$ cat src/rtl/fifo_arb_pkg.sv
// Shared types and helpers for the packet-aware FIFO write arbiter.
package fifo_arb_pkg;

  typedef enum logic {
    IDLE   = 1'b0,
    LOCKED = 1'b1
  } arb_state_e;

  localparam int DEFAULT_NUM_REQ = 4;
  localparam int DEFAULT_DATA_W  = 8;

  // Increment a round-robin pointer modulo n; works for non-power-of-two n.
  function automatic int next_ptr(input int ptr, input int n);
    if (ptr + 1 >= n) begin
      return 0;
    end
    return ptr + 1;
  endfunction

endpackage

$ cat src/rtl/fifo_wr_arbiter_rr_pick.sv
// Rotating-priority find-first: returns the first set request at or after ptr,
// wrapping modulo NUM_REQ. Purely combinational.
module rr_pick
  import fifo_arb_pkg::*;
#(
  parameter int NUM_REQ = DEFAULT_NUM_REQ,
  parameter int ID_W    = $clog2(NUM_REQ)
) (
  input  logic [NUM_REQ-1:0] req,
  input  logic [ID_W-1:0]    ptr,
  output logic               found,
  output logic [ID_W-1:0]    idx
);

  int              cand;
  logic [ID_W-1:0] cand_idx;

  // Walk the candidates from farthest to nearest so the nearest set bit wins.
  always_comb begin
    found    = 1'b0;
    idx      = '0;
    cand     = 0;
    cand_idx = '0;
    for (int k = NUM_REQ - 1; k >= 0; k--) begin
      cand     = (int'(ptr) + k) % NUM_REQ;
      cand_idx = ID_W'(cand);
      if (req[cand_idx]) begin
        found = 1'b1;
        idx   = cand_idx;
      end
    end
  end

endmodule

$ cat src/rtl/fifo_wr_arbiter.sv
// Packet-aware round-robin arbiter sharing one FIFO write port among NUM_REQ
// valid/ready producers. A winner keeps the port until its last beat is taken.
// Optional per-requester saturating beat counters: define FIFO_WR_ARB_STATS_EN.
module fifo_wr_arbiter
  import fifo_arb_pkg::*;
#(
  parameter int NUM_REQ = DEFAULT_NUM_REQ,
  parameter int DATA_W  = DEFAULT_DATA_W,
  parameter int ID_W    = $clog2(NUM_REQ)
`ifdef FIFO_WR_ARB_STATS_EN
  ,
  parameter int CNT_W   = 16
`endif
) (
  input  logic                      clk,
  input  logic                      rst_n,
  input  logic [NUM_REQ-1:0]        req_valid,
  input  logic [NUM_REQ-1:0]        req_last,
  input  logic [NUM_REQ*DATA_W-1:0] req_data,
  output logic [NUM_REQ-1:0]        req_ready,
  input  logic                      fifo_full,
  output logic                      fifo_wr_en,
  output logic [DATA_W-1:0]         fifo_wr_data,
  output logic                      grant_valid,
  output logic [ID_W-1:0]           grant_id
`ifdef FIFO_WR_ARB_STATS_EN
  ,
  output logic [NUM_REQ*CNT_W-1:0]  beat_cnt
`endif
);

  arb_state_e      state_q, state_d;
  logic [ID_W-1:0] rr_ptr_q, rr_ptr_d;
  logic [ID_W-1:0] owner_q, owner_d;

  logic              pick_found;
  logic [ID_W-1:0]   pick_idx;
  logic [ID_W-1:0]   winner;
  logic              has_winner;
  logic              accept;
  logic [DATA_W-1:0] req_data_arr [NUM_REQ];

  rr_pick #(
    .NUM_REQ (NUM_REQ),
    .ID_W    (ID_W)
  ) u_rr_pick (
    .req   (req_valid),
    .ptr   (rr_ptr_q),
    .found (pick_found),
    .idx   (pick_idx)
  );

  // Unpack the flat data bus so the winner's beat can be selected by index.
  always_comb begin
    for (int i = 0; i < NUM_REQ; i++) begin
      req_data_arr[i] = req_data[i*DATA_W +: DATA_W];
    end
  end

  // Pick the winner (owner when locked, else round-robin) and decide acceptance;
  // everything is forced quiet while reset is held.
  always_comb begin
    winner     = rr_ptr_q;
    has_winner = 1'b0;
    if (state_q == LOCKED) begin
      winner     = owner_q;
      has_winner = 1'b1;
    end else if (pick_found) begin
      winner     = pick_idx;
      has_winner = 1'b1;
    end
    accept = rst_n & has_winner & req_valid[winner] & ~fifo_full;
  end

  // Drive the FIFO and handshake outputs from the accept decision.
  always_comb begin
    req_ready         = '0;
    req_ready[winner] = accept;
    fifo_wr_en        = accept;
    fifo_wr_data      = accept ? req_data_arr[winner] : '0;
    grant_valid       = rst_n & has_winner;
    grant_id          = rst_n ? winner : '0;
  end

  // Next-state: a last beat releases the port and advances the pointer past the
  // winner; a non-last beat in IDLE locks the port to the winner.
  always_comb begin
    state_d  = state_q;
    rr_ptr_d = rr_ptr_q;
    owner_d  = owner_q;
    if (accept) begin
      if (req_last[winner]) begin
        state_d  = IDLE;
        rr_ptr_d = ID_W'(next_ptr(int'(winner), NUM_REQ));
      end else if (state_q == IDLE) begin
        state_d = LOCKED;
        owner_d = winner;
      end
    end
  end

  // Arbitration state registers; reset abandons any partial packet.
  always_ff @(posedge clk or negedge rst_n) begin
    if (!rst_n) begin
      state_q  <= IDLE;
      rr_ptr_q <= '0;
      owner_q  <= '0;
    end else begin
      state_q  <= state_d;
      rr_ptr_q <= rr_ptr_d;
      owner_q  <= owner_d;
    end
  end

`ifdef FIFO_WR_ARB_STATS_EN
  logic [CNT_W-1:0] beat_cnt_q [NUM_REQ];
  logic [CNT_W-1:0] beat_cnt_d [NUM_REQ];

  // Saturating per-requester accepted-beat counters.
  always_comb begin
    for (int i = 0; i < NUM_REQ; i++) begin
      beat_cnt_d[i] = beat_cnt_q[i];
      if (req_ready[i] && (beat_cnt_q[i] != '1)) begin
        beat_cnt_d[i] = beat_cnt_q[i] + 1'b1;
      end
    end
  end

  // Counter registers, cleared by reset.
  always_ff @(posedge clk or negedge rst_n) begin
    if (!rst_n) begin
      for (int i = 0; i < NUM_REQ; i++) begin
        beat_cnt_q[i] <= '0;
      end
    end else begin
      for (int i = 0; i < NUM_REQ; i++) begin
        beat_cnt_q[i] <= beat_cnt_d[i];
      end
    end
  end

  // Flatten counters onto the output bus.
  always_comb begin
    for (int i = 0; i < NUM_REQ; i++) begin
      beat_cnt[i*CNT_W +: CNT_W] = beat_cnt_q[i];
    end
  end
`endif

endmodule
$ cat config.mk
export PLATFORM = ihp-sg13g2
export DESIGN_NAME = fifo_wr_arbiter
export DESIGN_NICKNAME = d
export VERILOG_FILES = /design/src/rtl/fifo_arb_pkg.sv /design/src/rtl/fifo_wr_arbiter_rr_pick.sv /design/src/rtl/fifo_wr_arbiter.sv
export SDC_FILE = /design/constraint.sdc
export NUM_CORES = 1
export LEC_CHECK = 0
export BUFFER_PORTS_ARGS = -buffer_cell sg13g2_buf_4
export CAP_MARGIN = 20
export CORE_AREA = 25 25 88 91
export CTS_BUF_LIST = sg13g2_buf_8
export DETAILED_ROUTE_END_ITERATION = 8
export DIE_AREA = 0 0 113 116
export PLACE_DENSITY = 0.73
export SLEW_MARGIN = 0
export SYNTH_ARGS = -nofsm -noshare
export SYNTH_HDL_FRONTEND = slang
export SYNTH_HIERARCHICAL = 1
export SYNTH_SLANG_ARGS = --single-unit
$ cat constraint.sdc
create_clock -name clk -period 4.5 [get_ports clk]
set_input_delay 0.225 -clock clk [delete_from_list [all_inputs] [get_ports clk]]
set_output_delay 0.225 -clock clk [all_outputs]
set_load 0.005 [all_outputs]
; ---- After elaboration in Yosys (flattened, before gate mapping)
; Cells that the tools add are included.
[totals]
reg_bits = 5
output_inout_bits = 16
[op_classes]
n_addsub = 4
magnitude_cmp = 8
mux = 36
bitwise = 8
n_reduce_logical = 3
[op_table]
columns = op, count
row1 = $mux W8, 3
row2 = $mux W1, 17
row3 = $bmux W8 S2, 1
row4 = $mux W2, 8
row5 = $lt A2 B3 Y1 const B, 5
row6 = $bmux W1 S2, 6
row7 = $ge A3 B3 Y1 const B, 2
row8 = $add A2 B2 Y2 const B, 2
row9 = $and A4 B4 Y4, 1
row10 = $add A2 B1 Y3 const B, 1
row11 = $and A1 B1 Y1, 3
row12 = $not A1 Y1, 3
row13 = $not A2 Y3, 1
row14 = $reduce_and A3 Y1, 1
row15 = $add A2 B1 Y2 const B, 1
row16 = $demux W1 S2, 1
row17 = $ge A2 B1 Y1 const B, 1
row18 = $reduce_and A2 Y1, 1
row19 = $logic_and A1 B1 Y1, 1

; ---- Depth between registers and ports, before layout
; Gate-level depths: netlist (run 1).
[logic_depth]
word_depth = 15
depth_mapped = 10
mapped_depth_nobuf = 8

; ---- By module
; The synthesis (run 1) kept the hierarchy.
[modules_own_cells]
columns = module, instances, cells_per_inst, area_per_inst_um2, seq_area_each_um2
row1 = fifo_wr_arbiter, 1, 76, 1366.2, 244.9
row2 = rr_pick, 1, 12, 130.6, 0.0

; ---- Worst setup path after synthesis (run 1)
; Ideal clock, no wire load.
[synth_path]
path_kind = register to output
from = register rr_ptr_q[1]
to = output port fifo_wr_data[0]
arrival_ns = 1.339
t_required_ns = 4.275
setup_slack_ns = 2.936
path_stages_with_launch = 11
path_buffers = 2
cell_sequence = dfrbpq_1 > nor2b_2 > a21oi_1 > a221oi_1 > mux2_2 > mux2_2 > buf_8 > mux4_1 > nand2_1 > buf_4 > nor2b_1
[synth_via]
elab_chain_len = 14
[synth_lines]
columns = item, line
row1 = from (decl), fifo_wr_arbiter.sv:33  ; logic [ID_W-1:0] rr_ptr_q, rr_ptr_d;
row2 = from (signal assigned), fifo_wr_arbiter.sv:110  ; rr_ptr_q <= rr_ptr_d;
row3 = $add A2 B2 Y2, fifo_wr_arbiter_rr_pick.sv:25  ; cand = (int'(ptr) + k) % NUM_REQ;
row4 = $bmux W1 S2, fifo_wr_arbiter_rr_pick.sv:27  ; if (req[cand_idx]) begin
row5 = $mux W1 (implied by the code), fifo_wr_arbiter_rr_pick.sv:27
row6 = $mux W2 (3 in series), fifo_wr_arbiter_rr_pick.sv:27
row7 = $mux W2 (*), fifo_wr_arbiter_rr_pick.sv:27
row8 = via pick_idx[1], fifo_wr_arbiter.sv:37  ; logic [ID_W-1:0] pick_idx;
row9 = $mux W2 (*), fifo_wr_arbiter.sv:68  ; end else if (pick_found) begin
row10 = $mux W2 (*), fifo_wr_arbiter.sv:65  ; if (state_q == LOCKED) begin
row11 = $bmux W1 S2 / $not A2 Y3 (equally long branches), "fifo_wr_arbiter.sv:72, fifo_wr_arbiter.sv:80"
row12 = $mux W1 (implied by the code) / $bmux W8 S2 (equally long branches), "fifo_wr_arbiter.sv:72, fifo_wr_arbiter.sv:80"
row13 = $and A1 B1 Y1 / $mux W8 (equally long branches) (2 in series), "fifo_wr_arbiter.sv:72, fifo_wr_arbiter.sv:80"
row14 = $mux W8 (*), fifo_wr_arbiter.sv:80  ; fifo_wr_data = accept ? req_data_arr[winner] : '0;
row15 = to (decl), fifo_wr_arbiter.sv:23  ; output logic [DATA_W-1:0] fifo_wr_data,
; The timed path passes the listed nets; every way through them passes the cells marked *. The select of a mux whose other input is x is not followed.

; ---- Final worst setup path (run 1)
[layout_path]
from = register rr_ptr_q[1]
to = output port fifo_wr_data[5]
; The elaborated chain is that of the path after synthesis.

==> results of run 1 <==
worst max-delay path: cells and delay by family, from the launching register on:
kind                   cells  cell delay (ns)
AO/OA/AOI/OAI              2             0.25
AND/OR/NAND/NOR            1             0.08
multiplexers               3             0.58
buffers and inverters      4             0.62
flip-flops                 1             0.20
power by group through the flow:
stage | combinational (mW) | clock, mW | sequential, mW
3_5_place_dp | 0.350 | 0 | 0.0970
6_report | 0.351 | 0.0641 | 0.0971
5_1_grt | 0.372 | 0.0672 | 0.0991
4_1_cts | 0.351 | 0.0646 | 0.0971
3_3_place_gp | 0.350 | 0 | 0.0967
2_1_floorplan | 0.287 | 0 | 0.0941
synth_stat cells, drive strengths merged:
library cell / number / area (sq um)
mux4: 12 / 457
nor2: 7 / 54.4
buf: 8 / 102
nand4: 1 / 10.9
nand2b: 4 / 36.3
inv: 6 / 32.7
a21oi: 2 / 18.1
nor3: 2 / 25.4
nor2b: 9 / 85.3
dfrbpq: 5 / 245
or4: 1 / 14.5
a221oi: 3 / 43.5
nand3: 2 / 18.1
o21ai: 6 / 54.4
nand2: 5 / 36.3
nand3b: 1 / 12.7
mux2: 12 / 221
and4: 2 / 29.0
flip-flops by register name (all words and copies together), names as in the netlist:
register  count
state_q       1
rr_ptr_q      2
owner_q       2
kinds of logic (layout without fill, tap and decap cells):
kind of cell / count (synthesis) / count (layout) / synth area share
AND/OR/NAND/NOR: 34 / 34 / 0.216
multiplexers: 24 / 24 / 0.453
buffers and inverters: 14 / 76 / 0.0897
AO/OA/AOI/OAI: 11 / 11 / 0.0776
flip-flops: 5 / 5 / 0.164
metrics by stage:
step | hold WS [ns] | instance area [sq um] | setup WS [ns] | std cells
3_5_place_dp | 0.332 | 2300 | 2.48 | 146
5_1_grt | 0.314 | 2370 | 2.31 | 150
2_1_floorplan | 0.305 | 1500 | 2.94 | 88
6_report | 0.302 | 2370 | 2.42 | 150
4_1_cts | 0.303 | 2370 | 2.42 | 150
3_3_place_gp | 0.324 | 2300 | 2.50 | 146
per-layer routing:
layer   GRT usage  vias up  wire length (um)
Metal2      0.148      394              3300
Metal5          0        -                 0
Metal3     0.0552       14              1400
Metal1          -      471                 -
Metal4          0        0                51
final cells by class:
| cell class | count | area [sq um] |
|---|---|---|
| Timing Repair Buffer | 66 | 900 |
| Fill cell | 225 | 1640 |
| Inverter | 6 | 32.7 |
| Multi-Input combinational cell | 69 | 1120 |
| Sequential cell | 5 | 245 |
| Clock buffer | 3 | 70.8 |
| Clock inverter | 1 | 5.44 |
path summary, 6_finish.rpt:
kind / startpoint / endpoint / slack (ns) / cells past startpoint
max: rr_ptr_q[1] / fifo_wr_data[5] / 2.42 / 10
min in group asynchronous: rst_n / state_q / 0.31 / 1
max in group asynchronous: rst_n / rr_ptr_q[1] / 4.17 / 1
max reg2reg: rr_ptr_q[1] / state_q / 2.71 / 10
min: req_last[3] / rr_ptr_q[1] / 0.30 / 2
min reg2reg: owner_q[1] / owner_q[1] / 0.33 / 1
==> reports/results.txt, run 1 <==
run status -> completed
Net Count, Synth -> 131
type of the worst min-delay path -> input pin to register
nature of the critical path endpoint -> output pin
FP Rows -> 17
Tot GR Track Use -> 0.0485
hpwl dp -> 4270 um
P_sw -> 0.149 mW
Worst Max-Slew Pin Slew -> 0.511 ns
total power -> 0.512 mW
Nets -> 194
antenna-violating nets left -> 0
max-fanout violation count -> 0
routability cong. -> 0.480
sequential share of the synthesized area -> 0.164
Final Util -> 0.591
clock share of power -> 0.125
library cells used by synthesis -> 25
Leakage -> 124 nW
Synth Warn # -> 4
skew final -> 0.0000931 ns
Avg Inst Size Synth -> 17.0 sq um
Die H -> 116 um
IO Pins -> 59
H-tree depth -> 1
sequential fraction of design power -> 0.190
Pre-antenna DRT Iters -> 4
ratio of cells with drive above 1 in the final layout -> 0.440
GRT overflow -> 0
largest net degree at the start of global routing -> 9
Slew Limit Fails -> 0
worst path cell trace -> buf_1 > a21oi_1 > a221oi_1 > mux2_2 > mux2_2 > buf_1 > buf_1 > mux4_1 > nor2b_1 > buf_4
post-cts repair resize count -> 0
most frequent cells in the layout -> buf_4 (58), mux4_1 (12), mux2_1 (10)
first-pass GRT wire length -> 6850 um
First DRT Iteration DRCs -> 37
commonest non-fill, non-tap cell in the layout -> buf_4
endpoints failing hold -> 0
Worst EP required -> 4.28 ns
Tcrit/Tclk final -> 0.461
P per Cell Area -> 216 nW/um^2
TAP cells -> 0
Sw Ratio -> 0.291
Max Clk Rate -> 0.482 GHz
RSZ-0062 raised after global routing -> false
Vias -> 879
CTS max path bufs -> 2
die width -> 113 um
Clock Latency Late Sink -> 0.12 ns
Top cell by count, worst path -> buf_1
CTS tree -> done
number of diodes -> 0
slowest cell on the critical path -> mux4_1
clk slew on worst S/H paths -> 0.02 ns
worst-path fanout max -> 8
Remaining DRCs -> 0
die area -> 13100 sq um
Mapped Area -> 1500 sq um
slew margin rel. -> 0.796
wire per inst -> 31.7 um
CTS sink count -> 5
Critical Path AT -> 1.85 ns
Synth-to-Final Area Change -> 58.4%
via/cell ratio -> 5.86
Max Cap Violations -> 0
IO Port Bufs -> 58
area of the core -> 4010 sq um
antenna violations before repair -> 0
#FFs+latches synth -> 5
Num CTS Buffers -> 3
CP peak stage delay -> 0.27 ns
Startpoint Class -> register
VDD IR max -> 0.00103 V
internal power -> 0.363 mW
CTS root buffer -> buf_8
initial core utilization -> 0.373
Post-CTS Hold Fix Bufs -> 0
final setup fails -> 0
Final TNS setup -> 0 ns
WL final -> 4760 um
Crit Path Category -> register to output pin
Gate power share -> 0.685
Synth Instances -> 88
vias in the first global route -> 932
fin crit period -> 2.08 ns
Post-CTS Setup Inserts -> 0
Power figures use the tool's default switching activity.
==> run 2, diff against run 1 <==
--- a/config.mk
+++ b/config.mk
@@ -5,13 +5,14 @@
 export SDC_FILE = /design/constraint.sdc
 export NUM_CORES = 1
 export LEC_CHECK = 0
+export ABC_AREA = 1
 export BUFFER_PORTS_ARGS = -buffer_cell sg13g2_buf_4
 export CAP_MARGIN = 20
 export CORE_AREA = 25 25 88 91
 export CTS_BUF_LIST = sg13g2_buf_8
 export DETAILED_ROUTE_END_ITERATION = 8
 export DIE_AREA = 0 0 113 116
-export PLACE_DENSITY = 0.73
+export PLACE_DENSITY = 0.79
 export SLEW_MARGIN = 0
 export SYNTH_ARGS = -nofsm -noshare
 export SYNTH_HDL_FRONTEND = slang
==> constraint.sdc (replaced) <==
create_clock -name clk -period 1.9 [get_ports clk]
set_input_delay 0.095 -clock clk [delete_from_list [all_inputs] [get_ports clk]]
set_output_delay 0.095 -clock clk [all_outputs]
set_load 0.005 [all_outputs]
==> reports/results.txt, run 2 <==
First DRT Iteration DRCs -> 73
Slew Limit Fails -> 0
RR Startpoint -> rr_ptr_q[0]
run status -> completed
vias in the first global route -> 1203
IO Port Bufs -> 58
Worst Max-Slew Pin Slew -> 0.210 ns
CTS root buffer -> buf_8
Avg Inst Size Synth -> 11.8 sq um
routability cong. -> 0.586
#FFs+latches synth -> 5
Net Count, Synth -> 180
Worst EP required -> 1.80 ns
# fillers -> 207
slew margin rel. -> 0.916
P_sw -> 0.711 mW
library cells used by synthesis -> 24
RSZ-0062 raised after global routing -> true
die width -> 113 um
Regs by FF count -> owner_q: 2 flops, rr_ptr_q: 2 flops, state_q: 1 flops
Startpoint Class -> register
Vias -> 1185
cell area after layout -> 2670 sq um
worst-path fanout max -> 8
Critical Path AT -> 1.79 ns
wire per inst -> 26.8 um
Critical path origin -> rr_ptr_q[0]
CTS tree -> done
Die H -> 116 um
fin crit period -> 1.89 ns
ratio of cells with drive above 1 in the final layout -> 0.573
Max Cap Violations -> 0
commonest non-fill, non-tap cell in the layout -> buf_4
CTS max path bufs -> 2
internal power -> 0.844 mW
initial core utilization -> 0.404
Top FF cell, synth -> dfrbpq_1
sequential share of the synthesized area -> 0.151
Remaining DRCs -> 0
Synth Instances -> 137
VDD IR max -> 0.00606 V
Tcrit/Tclk final -> 0.992
dominant cell type by area after synthesis -> dfrbpq_1
Synth-to-Final Area Change -> 64.8%
Crit Path Category -> register to output pin
CTS sink count -> 5
hpwl dp -> 4940 um
skew final -> 0.00168 ns
TAP cells -> 0
IO Pins -> 59
GRT overflow -> 0
top post-synthesis cells by area -> dfrbpq_1 (15%), nand2_2 (11%), a22oi_1 (11%)
via/cell ratio -> 5.56
number of diodes -> 0
largest net degree at the start of global routing -> 9
placed cell area -> 2420 sq um
Sw Ratio -> 0.457
Clock Latency Late Sink -> 0.12 ns
max-fanout violation count -> 0
antenna violations before repair -> 0
Synth Warn # -> 4
clock share of power -> 0.098
area of the core -> 4010 sq um
Post-synth top cells -> nand2_1 (23), a22oi_1 (16), nand2_2 (16)
Post-CTS Hold Fix Bufs -> 0
Nets -> 257
FP Rows -> 17
endpoints failing hold -> 0
P per Cell Area -> 582 nW/um^2
H-tree depth -> 1
antenna-violating nets left -> 0
type of the worst min-delay path -> input pin to async pin
R2R setup slack -> 0.12 ns
Gate power share -> 0.738
clk slew on worst S/H paths -> 0.02 ns
sequential fraction of design power -> 0.164
nature of the critical path endpoint -> output pin
Leakage -> 112 nW
Tot GR Track Use -> 0.0592
Final TNS setup -> 0 ns
Mapped Area -> 1620 sq um
Pre-antenna DRT Iters -> 4
Max Clk Rate -> 0.530 GHz
most frequent cell after synthesis -> nand2_1
first-pass GRT wire length -> 8430 um
WL final -> 5700 um
die area -> 13100 sq um
Num CTS Buffers -> 3
top-area cell type share of the netlist area -> 0.151
final setup fails -> 0
most frequent cells in the layout -> buf_4 (57), nand2_1 (22), nand2_2 (17)
==> run 2: changes by cell type in the layout (fill, tap and decap cells not counted), sizes merged, moves of 3 or more <==
cell / change
nor2b: -6
o21ai: -5
inv: +4
nor2: +19
nand2: +34
mux2: -12
nand3: +7
a21oi: +12
a221oi: -3
mux4: -12
buf: +11
a22oi: +16
==> run 2: cell families (layout without fill, tap and decap cells) <==
| kind of cell | count (synthesis) | in the layout | synth area share |
|---|---|---|---|
| and+or+nand+nor | 84 | 84 | 0.483 |
| AOI/OAI and AO/OA | 31 | 31 | 0.215 |
| buffers and inverters | 15 | 91 | 0.133 |
| DFF | 5 | 5 | 0.151 |
| xor gates and xnor gates | 2 | 2 | 0.0179 |
==> run 2: final timing paths <==
kind / cells past startpoint / endpoint
setup / recovery: 21 / fifo_wr_data[1]
hold / removal: 1 / rr_ptr_q[0]
setup reg to reg: 17 / state_q
hold reg to reg: 2 / owner_q[1]
max in group asynchronous: 1 / owner_q[1]
min in group clk: 2 / owner_q[1]
==> run 2: final cells by class <==
| cell class | instances | area, sq um | area share |
|---|---|---|---|
| Multi-Input combinational cell | 117 | 1180 | 0.442 |
| Inverter | 10 | 83.5 | 0.0312 |
| Clock buffer | 3 | 70.8 | 0.0265 |
| Sequential cell | 5 | 247 | 0.0924 |
| Clock inverter | 1 | 5.44 | 0.00204 |
| Timing Repair Buffer | 77 | 1090 | 0.406 |
==> run 2: power groups by stage <==
stage	clock (mW)	sequential (mW)	combinational, mW
2_1_floorplan	0	0.235	0.756
3_3_place_gp	0	0.249	0.970
3_5_place_dp	0	0.251	1.00
4_1_cts	0.154	0.255	1.04
5_1_grt	0.159	0.260	1.26
6_report	0.153	0.255	1.15
==> run 2: critical path, stage by stage (launching register included) <==
cell and delay, ns:
dfrbpq_2 0.25, buf_8 0.11, xor2_1 0.12, nand2_2 0.09, nand2_2 0.04, nand2_2 0.06, nand2_2 0.04, nand2_2 0.04
nand2_2 0.04, a21oi_2 0.07, nand2_2 0.05, nand2b_2 0.10, nor2_2 0.08, nand2_1 0.07, nand2_2 0.05, nor2_2 0.04
nor2b_2 0.06, buf_8 0.09, inv_8 0.03, buf_16 0.07, a21oi_2 0.08, buf_8 0.09
==> run 2: routing by layer <==
metal,vias up,global-route usage,wire length [um]
Metal4,0,0,137
Metal1,612,-,-
Metal2,541,0.132,2640
Metal3,32,0.107,2920
Metal5,-,0,0
==> run 2: what timing repair did <==
action | in CTS | in global routing
setup buffers | 1 | 7
cloned | 0 | 0
pin swaps | 0 | 12
gates resized for setup | 5 | 14
setup endpoints to repair | 17 | 15
==> run 2: per-stage QoR <==
step / std cells / hold slack (ns) / worst slack (ns) / power [mW] / util
3_5_place_dp: 201 / 0.300 / -0.0638 / 1.25 / 0.603
5_1_grt: 213 / 0.177 / -0.114 / 1.68 / 0.666
3_3_place_gp: 201 / 0.288 / 0.0716 / 1.22 / 0.603
2_1_floorplan: 137 / 0.192 / 0.287 / 0.990 / -
6_report: 213 / 0.178 / 0.0150 / 1.56 / 0.666
4_1_cts: 206 / 0.177 / 0.0296 / 1.45 / 0.633
==> run 3, diff against run 2 <==
--- a/config.mk
+++ b/config.mk
@@ -12,7 +12,7 @@
 export CTS_BUF_LIST = sg13g2_buf_8
 export DETAILED_ROUTE_END_ITERATION = 8
 export DIE_AREA = 0 0 113 116
-export PLACE_DENSITY = 0.79
+export PLACE_DENSITY = 0.76
 export SLEW_MARGIN = 0
 export SYNTH_ARGS = -nofsm -noshare
 export SYNTH_HDL_FRONTEND = slang
==> reports/results.txt, run 3 (synthesis gave the netlist of run 2 again) <==
run status -> completed
R2R setup slack -> 0.16 ns
cell area after layout -> 2690 sq um
# fillers -> 216
Die H -> 116 um
nature of the critical path endpoint -> output pin
Hold WS -> 0.176 ns
RR Startpoint -> rr_ptr_q[0]
Slew Limit Fails -> 0
die width -> 113 um
Final TNS setup -> 0 ns
total power -> 1.55 mW
antenna-violating nets left -> 0
CTS tree -> done
Vias -> 1152
placed cell area -> 2420 sq um
FF-to-FF End -> owner_q[0]
Critical Path AT -> 1.73 ns
Worst R2R Path Depth -> 20
IO Port Bufs -> 58
Startpoint Class -> register
Leakage -> 108 nW
area of the core -> 4010 sq um
most frequent cells in the layout -> buf_4 (56), nand2_2 (20), nand2_1 (19)
number of diodes -> 0
Clock Latency Late Sink -> 0.12 ns
FP Rows -> 17
fin crit period -> 1.82 ns
skew final -> 0.00250 ns
Tot GR Track Use -> 0.0592
Critical path origin -> rr_ptr_q[0]
GRT overflow -> 0
final setup fails -> 0
via/cell ratio -> 5.36
Num CTS Buffers -> 3
Worst EP required -> 1.80 ns
largest net degree at the start of global routing -> 9
First DRT Iteration DRCs -> 51
vias in the first global route -> 1162
Max Clk Rate -> 0.549 GHz
Crit Path Category -> register to output pin
Worst Max-Slew Pin Slew -> 0.181 ns
Tcrit/Tclk final -> 0.959
Regs by FF count -> owner_q: 2 flops, rr_ptr_q: 2 flops, state_q: 1 flops
worst-path fanout max -> 8
initial core utilization -> 0.404
Remaining DRCs -> 0
Pre-antenna DRT Iters -> 4
WL final -> 5770 um
slew margin rel. -> 0.928
type of the worst min-delay path -> input pin to async pin
wire per inst -> 26.8 um
P per Cell Area -> 578 nW/um^2
clk slew on worst S/H paths -> 0.02 ns
CTS root buffer -> buf_8
max-fanout violation count -> 0
Post-CTS Hold Fix Bufs -> 0
Nets -> 259
RSZ-0062 raised after global routing -> true
antenna violations before repair -> 0
CTS sink count -> 5
commonest non-fill, non-tap cell in the layout -> buf_4
hpwl dp -> 4970 um
Max Cap Violations -> 0
routability cong. -> 0.640
VDD IR max -> 0.00929 V
CTS max path bufs -> 2
Synth-to-Final Area Change -> 65.8%
TAP cells -> 0
die area -> 13100 sq um
first-pass GRT wire length -> 8400 um
ratio of cells with drive above 1 in the final layout -> 0.600
H-tree depth -> 1
endpoints failing hold -> 0
IO Pins -> 59
## run 3: changes by cell type in the layout (fill, tap and decap cells not counted), sizes merged
| cell | before | now |
|---|---|---|
| buf | 80 | 82 |
## run 3: how the worst max path moves through the flow
stage                            to  slack, ns
detailed placement       owner_q[0]       0.02
global placement        rr_ptr_q[1]       0.11
CTS                 fifo_wr_data[0]       0.05
finish              fifo_wr_data[0]       0.08
global route        fifo_wr_data[3]      -0.04
floorplan           fifo_wr_data[0]       0.29
## run 3: timing repair
item                       4_1_cts  5_1_grt
pin swaps                        0        7
gates cloned                     0        0
resized for setup                2       22
setup buffers                    0       10
setup endpoints to repair       10       17
## run 3: metrics by stage
step           cells   util  worst slack (ns)
2_1_floorplan    137      -             0.287
3_3_place_gp     201  0.603             0.108
3_5_place_dp     201  0.603            0.0222
4_1_cts          205  0.624            0.0452
5_1_grt          215  0.670           -0.0436
6_report         215  0.670            0.0771
## run 3: where the power goes
part	switching (mW)	internal (mW)
clock network	0.0383	0.117
logic	0.636	0.508
registers	0.0491	0.206
total	0.723	0.831
## run 3: worst max-delay path, stage by stage, from the launching register on
cell,delay [ns]
dfrbpq_2,0.24
inv_4,0.06
nand2_2,0.04
nand2_2,0.07
nand2_2,0.07
nand2_2,0.05
nand2_2,0.05
nand3_1,0.08
nand2_2,0.06
a21oi_2,0.07
nand2_2,0.04
nand2b_2,0.10
nor2_2,0.09
nand2_2,0.06
nand2_2,0.05
nor2_2,0.03
nor2b_2,0.15
inv_8,0.06
buf_8,0.09
a21oi_2,0.06
buf_4,0.10
## run 3: routing by layer
layer | global-route usage | vias to the layer above | routed length (um)
Metal1 | - | 619 | -
Metal2 | 0.153 | 511 | 3180
Metal3 | 0.0899 | 22 | 2510
Metal4 | 0 | 0 | 86
Metal5 | 0 | - | 0
## run 3: area by class of cell
type / instances / area, sq um / share of cell area
clock buffers: 3 / 70.8 / 0.0263
clock inverters: 1 / 5.44 / 0.00203
inverters: 10 / 83.5 / 0.0311
multi-input cells: 117 / 1210 / 0.450
flip-flops and latches: 5 / 249 / 0.0925
repair buffers: 79 / 1070 / 0.398
